===== src/rtl/clk_edge_monitor_pkg.sv =====
// clk_mon_pkg: shared types and default sizing for the clock edge monitor.
package clk_mon_pkg;

  localparam int unsigned PW_DEFAULT      = 16;
  localparam int unsigned TIMEOUT_DEFAULT = 64;
  localparam int unsigned DG_LEN_DEFAULT  = 3;

  typedef enum logic [1:0] {
    IDLE  = 2'd0,
    WAIT  = 2'd1,
    MEAS  = 2'd2,
    STALL = 2'd3
  } mon_state_t;

endpackage


===== src/rtl/clk_edge_monitor_if.sv =====
// clk_edge_monitor_if: monitored clock input, enable and the measurement
// results. The master side drives clk_in/en, the slave side is the monitor.
interface clk_edge_monitor_if
  import clk_mon_pkg::*;
#(
  parameter int unsigned PW = PW_DEFAULT
);

  logic          clk_in;
  logic          en;
  logic          tick;
  logic [PW-1:0] period;
  logic          period_valid;
  logic          stalled;
  logic [31:0]   edge_count;

  modport master (
    output clk_in, en,
    input  tick, period, period_valid, stalled, edge_count
  );

  modport slave (
    input  clk_in, en,
    output tick, period, period_valid, stalled, edge_count
  );

endinterface


===== src/rtl/clk_edge_monitor_sync_2ff.sv =====
// sync_2ff: 1-bit two-flop synchronizer for asynchronous inputs (clocks
// sampled as data, switches, buttons). Both flops clear on reset.
module sync_2ff (
  input  logic clk,
  input  logic rst,
  input  logic d,
  output logic q
);

  logic s1;

  // Two back-to-back flops give metastability time before q is used
  always_ff @(posedge clk or posedge rst) begin
    if (rst) begin
      s1 <= 1'b0;
      q  <= 1'b0;
    end else begin
      s1 <= d;
      q  <= s1;
    end
  end

endmodule


===== src/rtl/clk_edge_monitor.sv =====
// clk_edge_monitor: samples a slow clock as data in the clk domain, emits a
// one-cycle rising-edge tick, measures the edge-to-edge period in clk cycles
// and flags a clock that has stopped toggling.
// Build option: define CLK_MON_DEGLITCH_EN to insert a stability filter of
// DG_LEN cycles between the synchronizer and the edge detector.
module clk_edge_monitor
  import clk_mon_pkg::*;
#(
  parameter int unsigned PW      = PW_DEFAULT,
  parameter int unsigned TIMEOUT = TIMEOUT_DEFAULT,
  parameter int unsigned DG_LEN  = DG_LEN_DEFAULT
) (
  input  logic clk,
  input  logic rst,
  clk_edge_monitor_if.slave bus
);

  // Reject configurations where the timeout cannot be represented in cnt
  if (TIMEOUT < 2 || 64'(TIMEOUT) >= (64'd1 << PW) || DG_LEN < 1) begin : g_bad_cfg
    $error("clk_edge_monitor: TIMEOUT or DG_LEN out of range");
  end

  logic          s2;
  logic          lvl;
  logic          lvl_d;
  logic          rise;
  mon_state_t    state;
  logic [PW-1:0] cnt;
  logic          tick_q;
  logic [PW-1:0] period_q;
  logic          period_valid_q;
  logic          stalled_q;
  logic [31:0]   edge_count_q;

  sync_2ff u_sync (
    .clk (clk),
    .rst (rst),
    .d   (bus.clk_in),
    .q   (s2)
  );

`ifdef CLK_MON_DEGLITCH_EN
  localparam int unsigned DG_W = (DG_LEN > 1) ? $clog2(DG_LEN + 1) : 1;

  logic [DG_W-1:0] dg_cnt;

  // Level follows s2 only after s2 has disagreed with it for DG_LEN cycles
  always_ff @(posedge clk or posedge rst) begin
    if (rst) begin
      lvl    <= 1'b0;
      dg_cnt <= '0;
    end else if (s2 == lvl) begin
      dg_cnt <= '0;
    end else if (dg_cnt == DG_W'(DG_LEN - 1)) begin
      lvl    <= s2;
      dg_cnt <= '0;
    end else begin
      dg_cnt <= dg_cnt + 1'b1;
    end
  end
`else
  // Without the filter the level is just one more register after the synchronizer
  always_ff @(posedge clk or posedge rst) begin
    if (rst) begin
      lvl <= 1'b0;
    end else begin
      lvl <= s2;
    end
  end
`endif

  // Previous level for rising-edge detection
  always_ff @(posedge clk or posedge rst) begin
    if (rst) begin
      lvl_d <= 1'b0;
    end else begin
      lvl_d <= lvl;
    end
  end

  assign rise = lvl & ~lvl_d;

  // Measurement FSM with all outputs registered; en low forces IDLE from any state
  always_ff @(posedge clk or posedge rst) begin
    if (rst) begin
      state          <= IDLE;
      cnt            <= '0;
      tick_q         <= 1'b0;
      period_q       <= '0;
      period_valid_q <= 1'b0;
      stalled_q      <= 1'b0;
      edge_count_q   <= '0;
    end else begin
      tick_q         <= rise & bus.en;
      period_valid_q <= 1'b0;
      if (rise && bus.en) begin
        edge_count_q <= edge_count_q + 1'b1;
      end
      if (!bus.en) begin
        state     <= IDLE;
        cnt       <= '0;
        stalled_q <= 1'b0;
      end else begin
        case (state)
          IDLE: begin
            state <= WAIT;
            cnt   <= '0;
          end
          WAIT: begin
            cnt <= '0;
            if (rise) begin
              state <= MEAS;
            end
          end
          MEAS: begin
            if (rise) begin
              period_q       <= cnt + 1'b1;
              period_valid_q <= 1'b1;
              cnt            <= '0;
            end else if (cnt == PW'(TIMEOUT - 1)) begin
              state     <= STALL;
              stalled_q <= 1'b1;
            end else begin
              cnt <= cnt + 1'b1;
            end
          end
          STALL: begin
            if (rise) begin
              state     <= MEAS;
              cnt       <= '0;
              stalled_q <= 1'b0;
            end
          end
          default: begin
            state <= IDLE;
            cnt   <= '0;
          end
        endcase
      end
    end
  end

  assign bus.tick         = tick_q;
  assign bus.period       = period_q;
  assign bus.period_valid = period_valid_q;
  assign bus.stalled      = stalled_q;
  assign bus.edge_count   = edge_count_q;

endmodule


===== src/flat_wrapper.sv =====
// flat-port wrapper written by rule: the top's interface ports become plain ports
module clk_edge_monitor_flat import clk_mon_pkg::*;
#(
  parameter int unsigned PW      = PW_DEFAULT,
  parameter int unsigned TIMEOUT = TIMEOUT_DEFAULT,
  parameter int unsigned DG_LEN  = DG_LEN_DEFAULT
)
  (clk, rst, bus_clk_in, bus_en, bus_tick, bus_period, bus_period_valid, bus_stalled, bus_edge_count);
  clk_edge_monitor_if #(.PW(PW)) bus_i ();
  input  logic clk;
  input  logic rst;
  input wire logic [$bits(bus_i.clk_in)-1:0] bus_clk_in;
  input wire logic [$bits(bus_i.en)-1:0] bus_en;
  output wire logic [$bits(bus_i.tick)-1:0] bus_tick;
  output wire logic [$bits(bus_i.period)-1:0] bus_period;
  output wire logic [$bits(bus_i.period_valid)-1:0] bus_period_valid;
  output wire logic [$bits(bus_i.stalled)-1:0] bus_stalled;
  output wire logic [$bits(bus_i.edge_count)-1:0] bus_edge_count;
  assign bus_i.clk_in = bus_clk_in;
  assign bus_i.en = bus_en;
  assign bus_tick = bus_i.tick;
  assign bus_period = bus_i.period;
  assign bus_period_valid = bus_i.period_valid;
  assign bus_stalled = bus_i.stalled;
  assign bus_edge_count = bus_i.edge_count;
  clk_edge_monitor #(.PW(PW), .TIMEOUT(TIMEOUT), .DG_LEN(DG_LEN)) u_core (.clk(clk), .rst(rst), .bus(bus_i));
endmodule

===== config.mk =====
export PLATFORM = asap7
export DESIGN_NAME = clk_edge_monitor_flat
export DESIGN_NICKNAME = d
export VERILOG_FILES = /design/src/rtl/clk_edge_monitor_pkg.sv /design/src/rtl/clk_edge_monitor_if.sv /design/src/rtl/clk_edge_monitor_sync_2ff.sv /design/src/rtl/clk_edge_monitor.sv /design/src/flat_wrapper.sv
export SDC_FILE = /design/constraint.sdc
export NUM_CORES = 1
export LEC_CHECK = 0
export BUFFER_PORTS_ARGS = -buffer_cell BUFx4_ASAP7_75t_R
export CAP_MARGIN = 15
export CORE_UTILIZATION = 45
export CORNER = BC
export CTS_BUF_LIST = BUFx8_ASAP7_75t_R
export DETAILED_ROUTE_END_ITERATION = 10
export PLACE_DENSITY = 0.75
export RECOVER_POWER = 25
export SLEW_MARGIN = 20
export SYNTH_ARGS = -nofsm -noshare
export SYNTH_HDL_FRONTEND = slang
export SYNTH_HIERARCHICAL = 1
export SYNTH_MINIMUM_KEEP_SIZE = 0
export SYNTH_SLANG_ARGS = --single-unit

===== constraint.sdc =====
# times in ps, capacitances in fF
create_clock -name clk -period 220 [get_ports clk]
set_input_delay 11 -clock clk [delete_from_list [all_inputs] [get_ports clk]]
set_output_delay 11 -clock clk [all_outputs]
set_load 5 [all_outputs]

After elaboration in Yosys (flattened, before gate mapping)
Index checks and enable logic that the tools add are counted.
{ "totals": {"reg_bits": 73, "output_inout_bits": 51} }
{ "classes": {"addsub": 2, "n_eq_ne": 10, "n_mux": 18, "bitwise": 3, "n_reduce_logical": 8} }
{ "ops": {"columns": ["cell", "count"], "rows": [
  ["$mux 16", 4],
  ["$pmux 16 s3", 1],
  ["$add 32x1->32 const B", 1],
  ["$add 16x1->16 const B", 1],
  ["$eq 16x6->1 const B", 1],
  ["$ne 3x2->1 const B", 3],
  ["$mux 2", 4],
  ["$mux 1", 7],
  ["$pmux 2 s3", 1],
  ["$reduce_and 3->1", 2],
  ["$eq 2x2->1 const B", 2],
  ["$ne 4x3->1 const B", 1],
  ["$reduce_and 4->1", 1],
  ["$reduce_or 2->1", 2],
  ["$ne 3x1->1 const B", 1],
  ["$ne 3x3->1 const B", 1],
  ["$and 1x1->1", 2],
  ["$eq 2x1->1 const B", 1],
  ["$logic_not 2->1", 1],
  ["$pmux 1 s2", 1],
  ["$reduce_and 2->1", 1],
  ["$logic_and 1x1->1", 1],
  ["$not 1->1", 1]
]} }

Logic depth before layout (Yosys ltp)
Gate-level depths: netlist (run 1).
{ "depth": {"depth_word": 5, "depth_mapped": 7, "mapped_depth_nobuf": 6} }

Modules after synthesis
Netlist (run 1), hierarchy kept.
{ "modules_own_cells": {"columns": ["module", "instances", "cells_per_inst", "area_per_inst_um2", "seq_area_each_um2"], "rows": [
  ["clk_edge_monitor", 1, 381, 55.214, 26.915],
  ["sync_2ff", 1, 6, 1.021, 0.758]
]} }

Worst setup path before layout (run 1)
OpenSTA, ideal clock, no wires.
{ "synth_path": {"path_kind": "register to register", "start": "register u_core.edge_count_q[4] (netlist: u_core/bus.edge_count[4])", "end": "register u_core.edge_count_q[27] (netlist: u_core/bus.edge_count[27])", "setup_ps": 15.6, "arrival_ps": 228.3, "required_ps": 204.4, "path_slack_ps": -23.9, "stages_incl_launch_ff": 8, "path_buffers": 2, "period_less_slack_ps": 243.9, "cell_sequence": "DFFASRHQNx1 -> OR4x1 -> OR5x1 -> BUFx3 -> OR5x1 -> BUFx6f -> OR5x1 -> XNOR2x1"} }
{ "synth_between": {"elab_chain_cells": 1} }
{ "synth_rtl": {"columns": ["element", "line_no", "rtl"], "rows": [
  ["from (decl)", "clk_edge_monitor.sv:33", "logic [31:0] edge_count_q;"],
  ["from (signal assigned)", "clk_edge_monitor.sv:97", "edge_count_q <= edge_count_q + 1'b1;"],
  ["$add 32x1->32", "clk_edge_monitor.sv:97", null]
]} }
Every way passes these cells.
A chain may end at the register's enable or synchronous reset.

Worst setup path after layout (run 1)
{ "layout_path": {"start": "register u_core.edge_count_q[14] (netlist: u_core/bus.edge_count[14])", "end": "register u_core.edge_count_q[24] (netlist: u_core/bus.edge_count[24])"} }
Same word-level chain as after synthesis.

==> reports/metrics.cfg, run 1 <==
[power_and_ir_drop]
power.density_mw_per_mm2=17700
peakVddDrop_mv=10.1
p_switching_uw=416
swShare_pct=32.1
finalPower_mw=1.30
p_comb_share_pct=31.3
pwr-share-clk_pct=33.0
p_leak_nw=40.1
seqPwrFrac_pct=35.7
internal_power_uw=879

[die]
die_h_um=13.2
die_area_um2=174
core_um2=123
die_x_um=13.2
start_util_pct=45.7
ios=55
rows=41

[detailed_routing]
ant_nets=0
drt_iter0_markers=61
wl_per_cell_um=1.64
drc=0
wl_um=1070
via_per_inst=6.34
drtPass1Iterations=3
vias=4140

[sta]
skew_ps=3.26
finalHoldViolCount=0
drv_slew=0
tightest_slew_ps=188
period_needed_ps=224
fmax_mhz=4460
maxSlewHeadroom_pct=41.4
period_share_pct=102
finalSetupViolCount=7
fin_ws_ps=-4.09
rsz0062_at_grt=true

[clocking]
cts.clk_slew.worst_paths_ps=12
cts_root_buf=BUFx8
cts_tree=built
postCtsResizedCells=0
cts_buffers=9
cts_buffer_depth=2
numClockSinks=73
clk_latency_ps=41
htree_levels=3

[yosys]
yosysWarningCount=34
avgSynthCellArea_um2=0.145
synth_cell_type_count=32
ys_seq_area_share_pct=49.2
syn-cell-area_um2=56.2
syn_inst=387
synth_seq_cells=73

[critical_path]
required_ps=247
path_class=flip-flop to flip-flop
critPathArrivalTime_ps=251
cp-start-kind=flip-flop
cp_max_fo=4
rrSetupSlack_ps=-4
rr_worst_depth=6
reg2reg_to=u_core/bus.edge_count[24]
rr_startpoint=u_core/bus.edge_count[14]
endpoint_kind=flip-flop

[outcome]
status=complete, but fails checks
failed_checks=setup timing

[global_route]
grt_max_degree=31
track_usage_pct=7.90
grt_pass1_wl_um=1830
grt_pass1_vias=3908
grt-ovfl-total=0

[min_path]
hold_class=input pin to asynchronous set/reset pin

[layout]
final.fill_count=599
drive_gt1_share_pct=34.9
design_area_um2=73.3
area_growth_pct=30.4
nNetsFinal=570
diodes=0

[placement]
gp_routability_congestion=0.540
placed_cell_area_um2=70.0
preCtsSetupSlack_ps=-9.31
io_buffers=54
hpwl_um=819

[flow_run]
maxCapViolations=0

[area by class of cell]
type                       count  area (µm²)  area share [%]
tie                           73        3.19            4.36
clock buffer                  12        2.10            2.86
clock inverter                 4       0.219           0.298
sequential                    73        27.7            37.7
multi-input combinational    223        24.1            32.8
timing repair buffer         109        10.2            13.9
inverter                      77        3.46            4.71
tap                           82        2.39            3.26
[metrics by stage]
stage | util, % | hold slack (ps) | cells | TNS, ps
floorplan | - | -3.33 | 458 | -89.5
detailed placement | 56.8 | 15.9 | 623 | -47.4
CTS | 59.2 | 0.0984 | 647 | -28.0
finish | 59.5 | 8.52 | 653 | -15.5
global placement | 56.8 | 15.8 | 623 | -24.2
global route | 59.5 | 8.09 | 653 | -60.8
[worst max-delay path by stage]
stage / from / to / slack [ps] / depth (start not counted)
finish: u_core/bus.edge_count[14] / u_core/bus.edge_count[24] / -4 / 6
global route: u_core/bus.edge_count[4] / u_core/bus.edge_count[30] / -10 / 6
CTS: u_core/bus.edge_count[5] / u_core/bus.edge_count[30] / -6 / 6
global placement: u_core/bus.edge_count[15] / u_core/bus.edge_count[30] / -7 / 6
detailed placement: u_core/bus.edge_count[12] / u_core/bus.edge_count[30] / -9 / 6
floorplan: u_core/bus.edge_count[4] / u_core/bus.edge_count[30] / -17 / 7
[power groups by stage]
stage                     clock (mW)  combinational, mW  sequential [mW]
after floorplan                    0              0.226            0.484
after global placement             0              0.401            0.468
after detailed placement           0              0.403            0.470
after CTS                      0.431              0.407            0.462
after global routing           0.445              0.422            0.465
final                          0.428              0.406            0.462
[cells in the mapped netlist, drive strengths merged]
| cell type | count | share of area, % |
|---|---|---|
| INV | 77 | 6.1 |
| DFFASRHQN | 73 | 49 |
| XNOR2 | 30 | 8.7 |
| NOR2 | 23 | 3.6 |
| OR3 | 23 | 3.7 |
| AO21 | 20 | 3.1 |
| AND2 | 18 | 2.8 |
| OR4 | 15 | 2.7 |
| AND3 | 13 | 2.0 |
| AND4 | 13 | 2.4 |
| BUF | 12 | 1.7 |
| OA21 | 12 | 2.2 |
| OR2 | 10 | 1.6 |
| AO221 | 9 | 2.3 |
| NAND2 | 8 | 1.2 |
| OR5 | 7 | 1.5 |
| OAI21 | 6 | 1.2 |
| AOI21 | 5 | 1.0 |
| AND5 | 3 | 0.62 |
| NAND3 | 2 | 0.57 |
| NOR3 | 2 | 0.57 |
| OA211 | 2 | 0.41 |
| TIEHI | 2 | 0.16 |
| AO22 | 1 | 0.23 |
| AOI211 | 1 | 0.31 |
[per-layer routing]
metal	up-vias	track usage, %	wire, µm
M1	1558	-	-
M2	2275	18.1	395
M3	268	16.1	548
M4	39	2.08	96
M5	0	2.46	32
M6	0	0	0
M7	-	0	0
[state kept, by name (all words and copies together) (netlist names)]
signal / cells
u_core/bus.edge_count: 32
u_core/bus.period: 16
u_core/bus.period_valid: 1
u_core/bus.stalled: 1
u_core/bus.tick: 1
u_core/cnt: 16
u_core/lvl: 1
u_core/lvl_d: 1
u_core/state: 2
u_core/u_sync/q: 1
u_core/u_sync/s1: 1
[cell usage in the layout, fill, tap and decap left out, types with 4 or more instances in the layout]
| master | instances |
|---|---|
| INVx1 | 76 |
| DFFASRHQNx1 | 73 |
| TIEHIx1 | 73 |
| BUFx4 | 54 |
| BUFx3 | 43 |
| XNOR2x2 | 26 |
| NOR2x1 | 23 |
| AO21x1 | 20 |
| OR3x1 | 19 |
| AND2x2 | 18 |
| OR4x1 | 14 |
| AND3x1 | 13 |
| AND4x1 | 13 |
| BUFx8 | 12 |
| OA21x2 | 12 |
| BUFx2 | 11 |
| OR2x2 | 10 |
| AO221x1 | 9 |
| NAND2x1 | 8 |
| OR5x1 | 7 |
| OAI21x1 | 6 |
| AOI21x1 | 5 |
| INVx3 | 4 |
| XNOR2x1 | 4 |
[logic make-up after synthesis]
kind of cell / synth area share (%)
AO/OA/AOI/OAI: 10.9
XOR/XNOR: 8.66
buffers and inverters: 7.86
flip-flops: 49.2
other: 0.156
AND/OR/NAND/NOR: 23.3
[worst max-delay path: stages (launching register included)]
cell and delay (ps):
DFFASRHQNx1 43, OR4x1 28, OR5x1 30, OR5x1 44, BUFx2 23, OR3x1 22
XNOR2x2 21
[repair_timing]
action                     4_1_cts  5_1_grt
setup endpoints to repair       11       15
hold endpoints to repair        18        1
pin swaps                        3        1
cloned                           1        0
hold buffers                     7        1
setup buffers                    0        5
(Power assumes the default switching activity.)
==> inputs of run 2 (changes only) <==
--- a/config.mk
+++ b/config.mk
@@ -5,14 +5,16 @@
 export SDC_FILE = /design/constraint.sdc
 export NUM_CORES = 1
 export LEC_CHECK = 0
-export BUFFER_PORTS_ARGS = -buffer_cell BUFx4_ASAP7_75t_R
+export ABC_AREA = 1
 export CAP_MARGIN = 15
 export CORE_UTILIZATION = 45
 export CORNER = BC
 export CTS_BUF_LIST = BUFx8_ASAP7_75t_R
 export DETAILED_ROUTE_END_ITERATION = 10
-export PLACE_DENSITY = 0.75
+export DONT_BUFFER_PORTS = 1
+export PLACE_DENSITY = 0.7
 export RECOVER_POWER = 25
+export REMOVE_ABC_BUFFERS = 1
 export SLEW_MARGIN = 20
 export SYNTH_ARGS = -nofsm -noshare
 export SYNTH_HDL_FRONTEND = slang
==> run 2 against run 1 <==
- the run now ends clean
- area after synthesis grew 7.2%
- final area is 5.3% lower
- largest cell class is now multi-input combinational cells
- critical path depth stayed put
- critical endpoint is now u_core/bus.edge_count[26]
==> reports/metrics.cfg, run 2 <==
[min_path]
hold_class=input pin to asynchronous set/reset pin

[flow_run]
maxCapViolations=0

[die]
die_area_um2=184
rows=42
start_util_pct=46.2
ios=55
die_h_um=13.6
die_x_um=13.6
core_um2=130

[layout]
final_common_cell=INVx1
drive_gt1_share_pct=22.6
design_area_um2=69.4
diodes=0
final_cell_mix=INVx1 (81), DFFASRHQNx1 (73), TIEHIx1 (73), NOR2x1 (51), XOR2x2 (31)
area_growth_pct=15.1
final.fill_count=688
multi_input_area_um2=27.8
seq_area_um2=27.7
largest_reg_flops=32
nNetsFinal=516

[clocking]
numClockSinks=73
clk_latency_ps=41
htree_levels=3
cts_buffers=9
cts_root_buf=BUFx8
cts_buffer_depth=2
cts_tree=built
cts.clk_slew.worst_paths_ps=13

[detailed_routing]
wl_per_cell_um=1.68
drtPass1Iterations=3
drt_iter0_markers=61
ant_nets=0
vias=3626
via_per_inst=6.03
drc=0
wl_um=1010

[critical_path]
path_delay_family=simple AND/OR/NAND/NOR gates
path_class=flip-flop to flip-flop
crit_slowest_cell=DFFASRHQNx1
endpoint_kind=flip-flop
cp_num_cells=6
critPathMaxStageDelay_ps=50
path_cells=NOR2x1 > NAND3x2 > NOR3x1 > NAND3x1 > NOR2x1 > XOR2x2
rr_worst_depth=6
cpMostUsedCell=NOR2x1
required_ps=247
cp_max_fo=6
rr_startpoint=u_core/bus.edge_count[3]
cp-start-kind=flip-flop
crit_path_start=u_core/bus.edge_count[3]
critPathArrivalTime_ps=233
crit_buf_inv=0

[sta]
finalSetupViolCount=0
fmax_mhz=4870
finalHoldViolCount=0
drv_slew=0
rsz0062_at_grt=false
period_share_pct=93.4
skew_ps=2.75
period_needed_ps=205
tns_ps=0
maxSlewHeadroom_pct=47.2
tightest_slew_ps=169

[yosys]
syn_inst=410
synth.top_cells.by_area=DFFASRHQNx1 (46%), XOR2x2 (8.2%), NOR2x1 (7.4%), INVx1 (5.9%), NAND2x1 (4.4%)
ys_seq_area_share_pct=45.9
synth_seq_cells=73
synth_top_area_cell=DFFASRHQNx1
synth_cell_type_count=36
yosys-top-cells-count=INVx1 (81), DFFASRHQNx1 (73), NOR2x1 (51)
synthDominantCellAreaShare_pct=45.9
ys.flop_type=DFFASRHQNx1
syn-cell-area_um2=60.3
synth_most_common_cell=INVx1
yosysWarningCount=34
avgSynthCellArea_um2=0.147
synthArstFlopShare_pct=100

[global_route]
grt_pass1_wl_um=1660
grt_pass1_vias=3458
track_usage_pct=7.09
grt-ovfl-total=0
grt_max_degree=49

[power_and_ir_drop]
p_leak_nw=34.4
power.density_mw_per_mm2=15100
finalPower_mw=1.05
peakVddDrop_mv=6.40

[placement]
placed_cell_area_um2=66.7
gp_routability_congestion=0.565
hpwl_um=771
io_buffers=0

[outcome]
status=complete, no violations

-- run 2: changes by cell type in the layout (fill, tap and decap cells not counted), sizes merged, moves of 12 or more --
cell   change
INV       +13
NOR2      +35
OR3       -22
NAND2     +29
OAI22     +13
XNOR2     -27
BUF       -85
OR4       -12
XOR2      +33
-- run 2: layout make-up --
cell class              count  area share, %
well taps                  84           3.53
clock inverters             7          0.777
inverters                  87           5.71
repair buffers             27           3.26
multi-input cells         241           40.0
tie cells                  73           4.60
flip-flops and latches     73           39.9
clock buffers               9           2.27
-- run 2: through the flow --
step           hold slack, ps  util (%)  instances  worst slack [ps]
2_1_floorplan           -3.33         -        474             -19.3
3_5_place_dp            -2.88      51.1        575              18.9
3_3_place_gp            -2.91      51.1        575              23.0
5_1_grt                  1.44      53.2        601              7.45
6_report                 2.56      53.2        601              14.5
4_1_cts                  2.00      53.3        601              15.3
-- run 2: worst paths after layout --
path	to	slack, ps
setup / recovery	u_core/bus.edge_count[26]	15
hold / removal	u_core/u_sync/s1	3
setup reg to reg	u_core/bus.edge_count[26]	15
hold reg to reg	u_core/lvl	35
max in group asynchronous	u_core/bus.edge_count[28]	61
min in group clk	u_core/u_sync/s1	4
-- run 2: repair_timing --
action	4_1_cts	5_1_grt
setup buffers	0	0
hold buffers	10	0
endpoints found under the setup margin	0	0
resized for setup	0	0
endpoints found under the hold margin	34	0
-- run 2: power breakdown --
part | total, mW | internal (mW) | leakage (nW) | switching, mW
Combinational | 0.228 | 0.0646 | 24.7 | 0.163
Sequential | 0.420 | 0.392 | 7.92 | 0.0274
Clock | 0.401 | 0.202 | 1.74 | 0.200
Total | 1.05 | 0.659 | 34.4 | 0.391
-- run 2: per-layer routing --
| metal | global-route usage (%) | up-vias | routed length [µm] |
|---|---|---|---|
| M4 | 2.92 | 36 | 112 |
| M5 | 2.30 | 0 | 41 |
| M6 | 0 | 0 | 0 |
| M2 | 16.4 | 2026 | 389 |
| M7 | 0 | - | 0 |
| M1 | - | 1382 | - |
| M3 | 13.4 | 182 | 466 |
-- run 2: logic make-up (layout without fill, tap and decap cells) --
family / after synthesis / in the layout / synth area share (%)
AND/OR/NAND/NOR: 153 / 153 / 26.6
buffers and inverters: 94 / 130 / 7.91
flip-flops: 73 / 73 / 45.9
AO/OA/AOI/OAI: 52 / 52 / 9.87
XOR/XNOR: 36 / 36 / 9.63
other: 2 / 73 / 0.145
-- run 2: worst min-delay path: cells and delay by family --
family | cells | cell delay, ps
buffers and inverters | 5 | 53
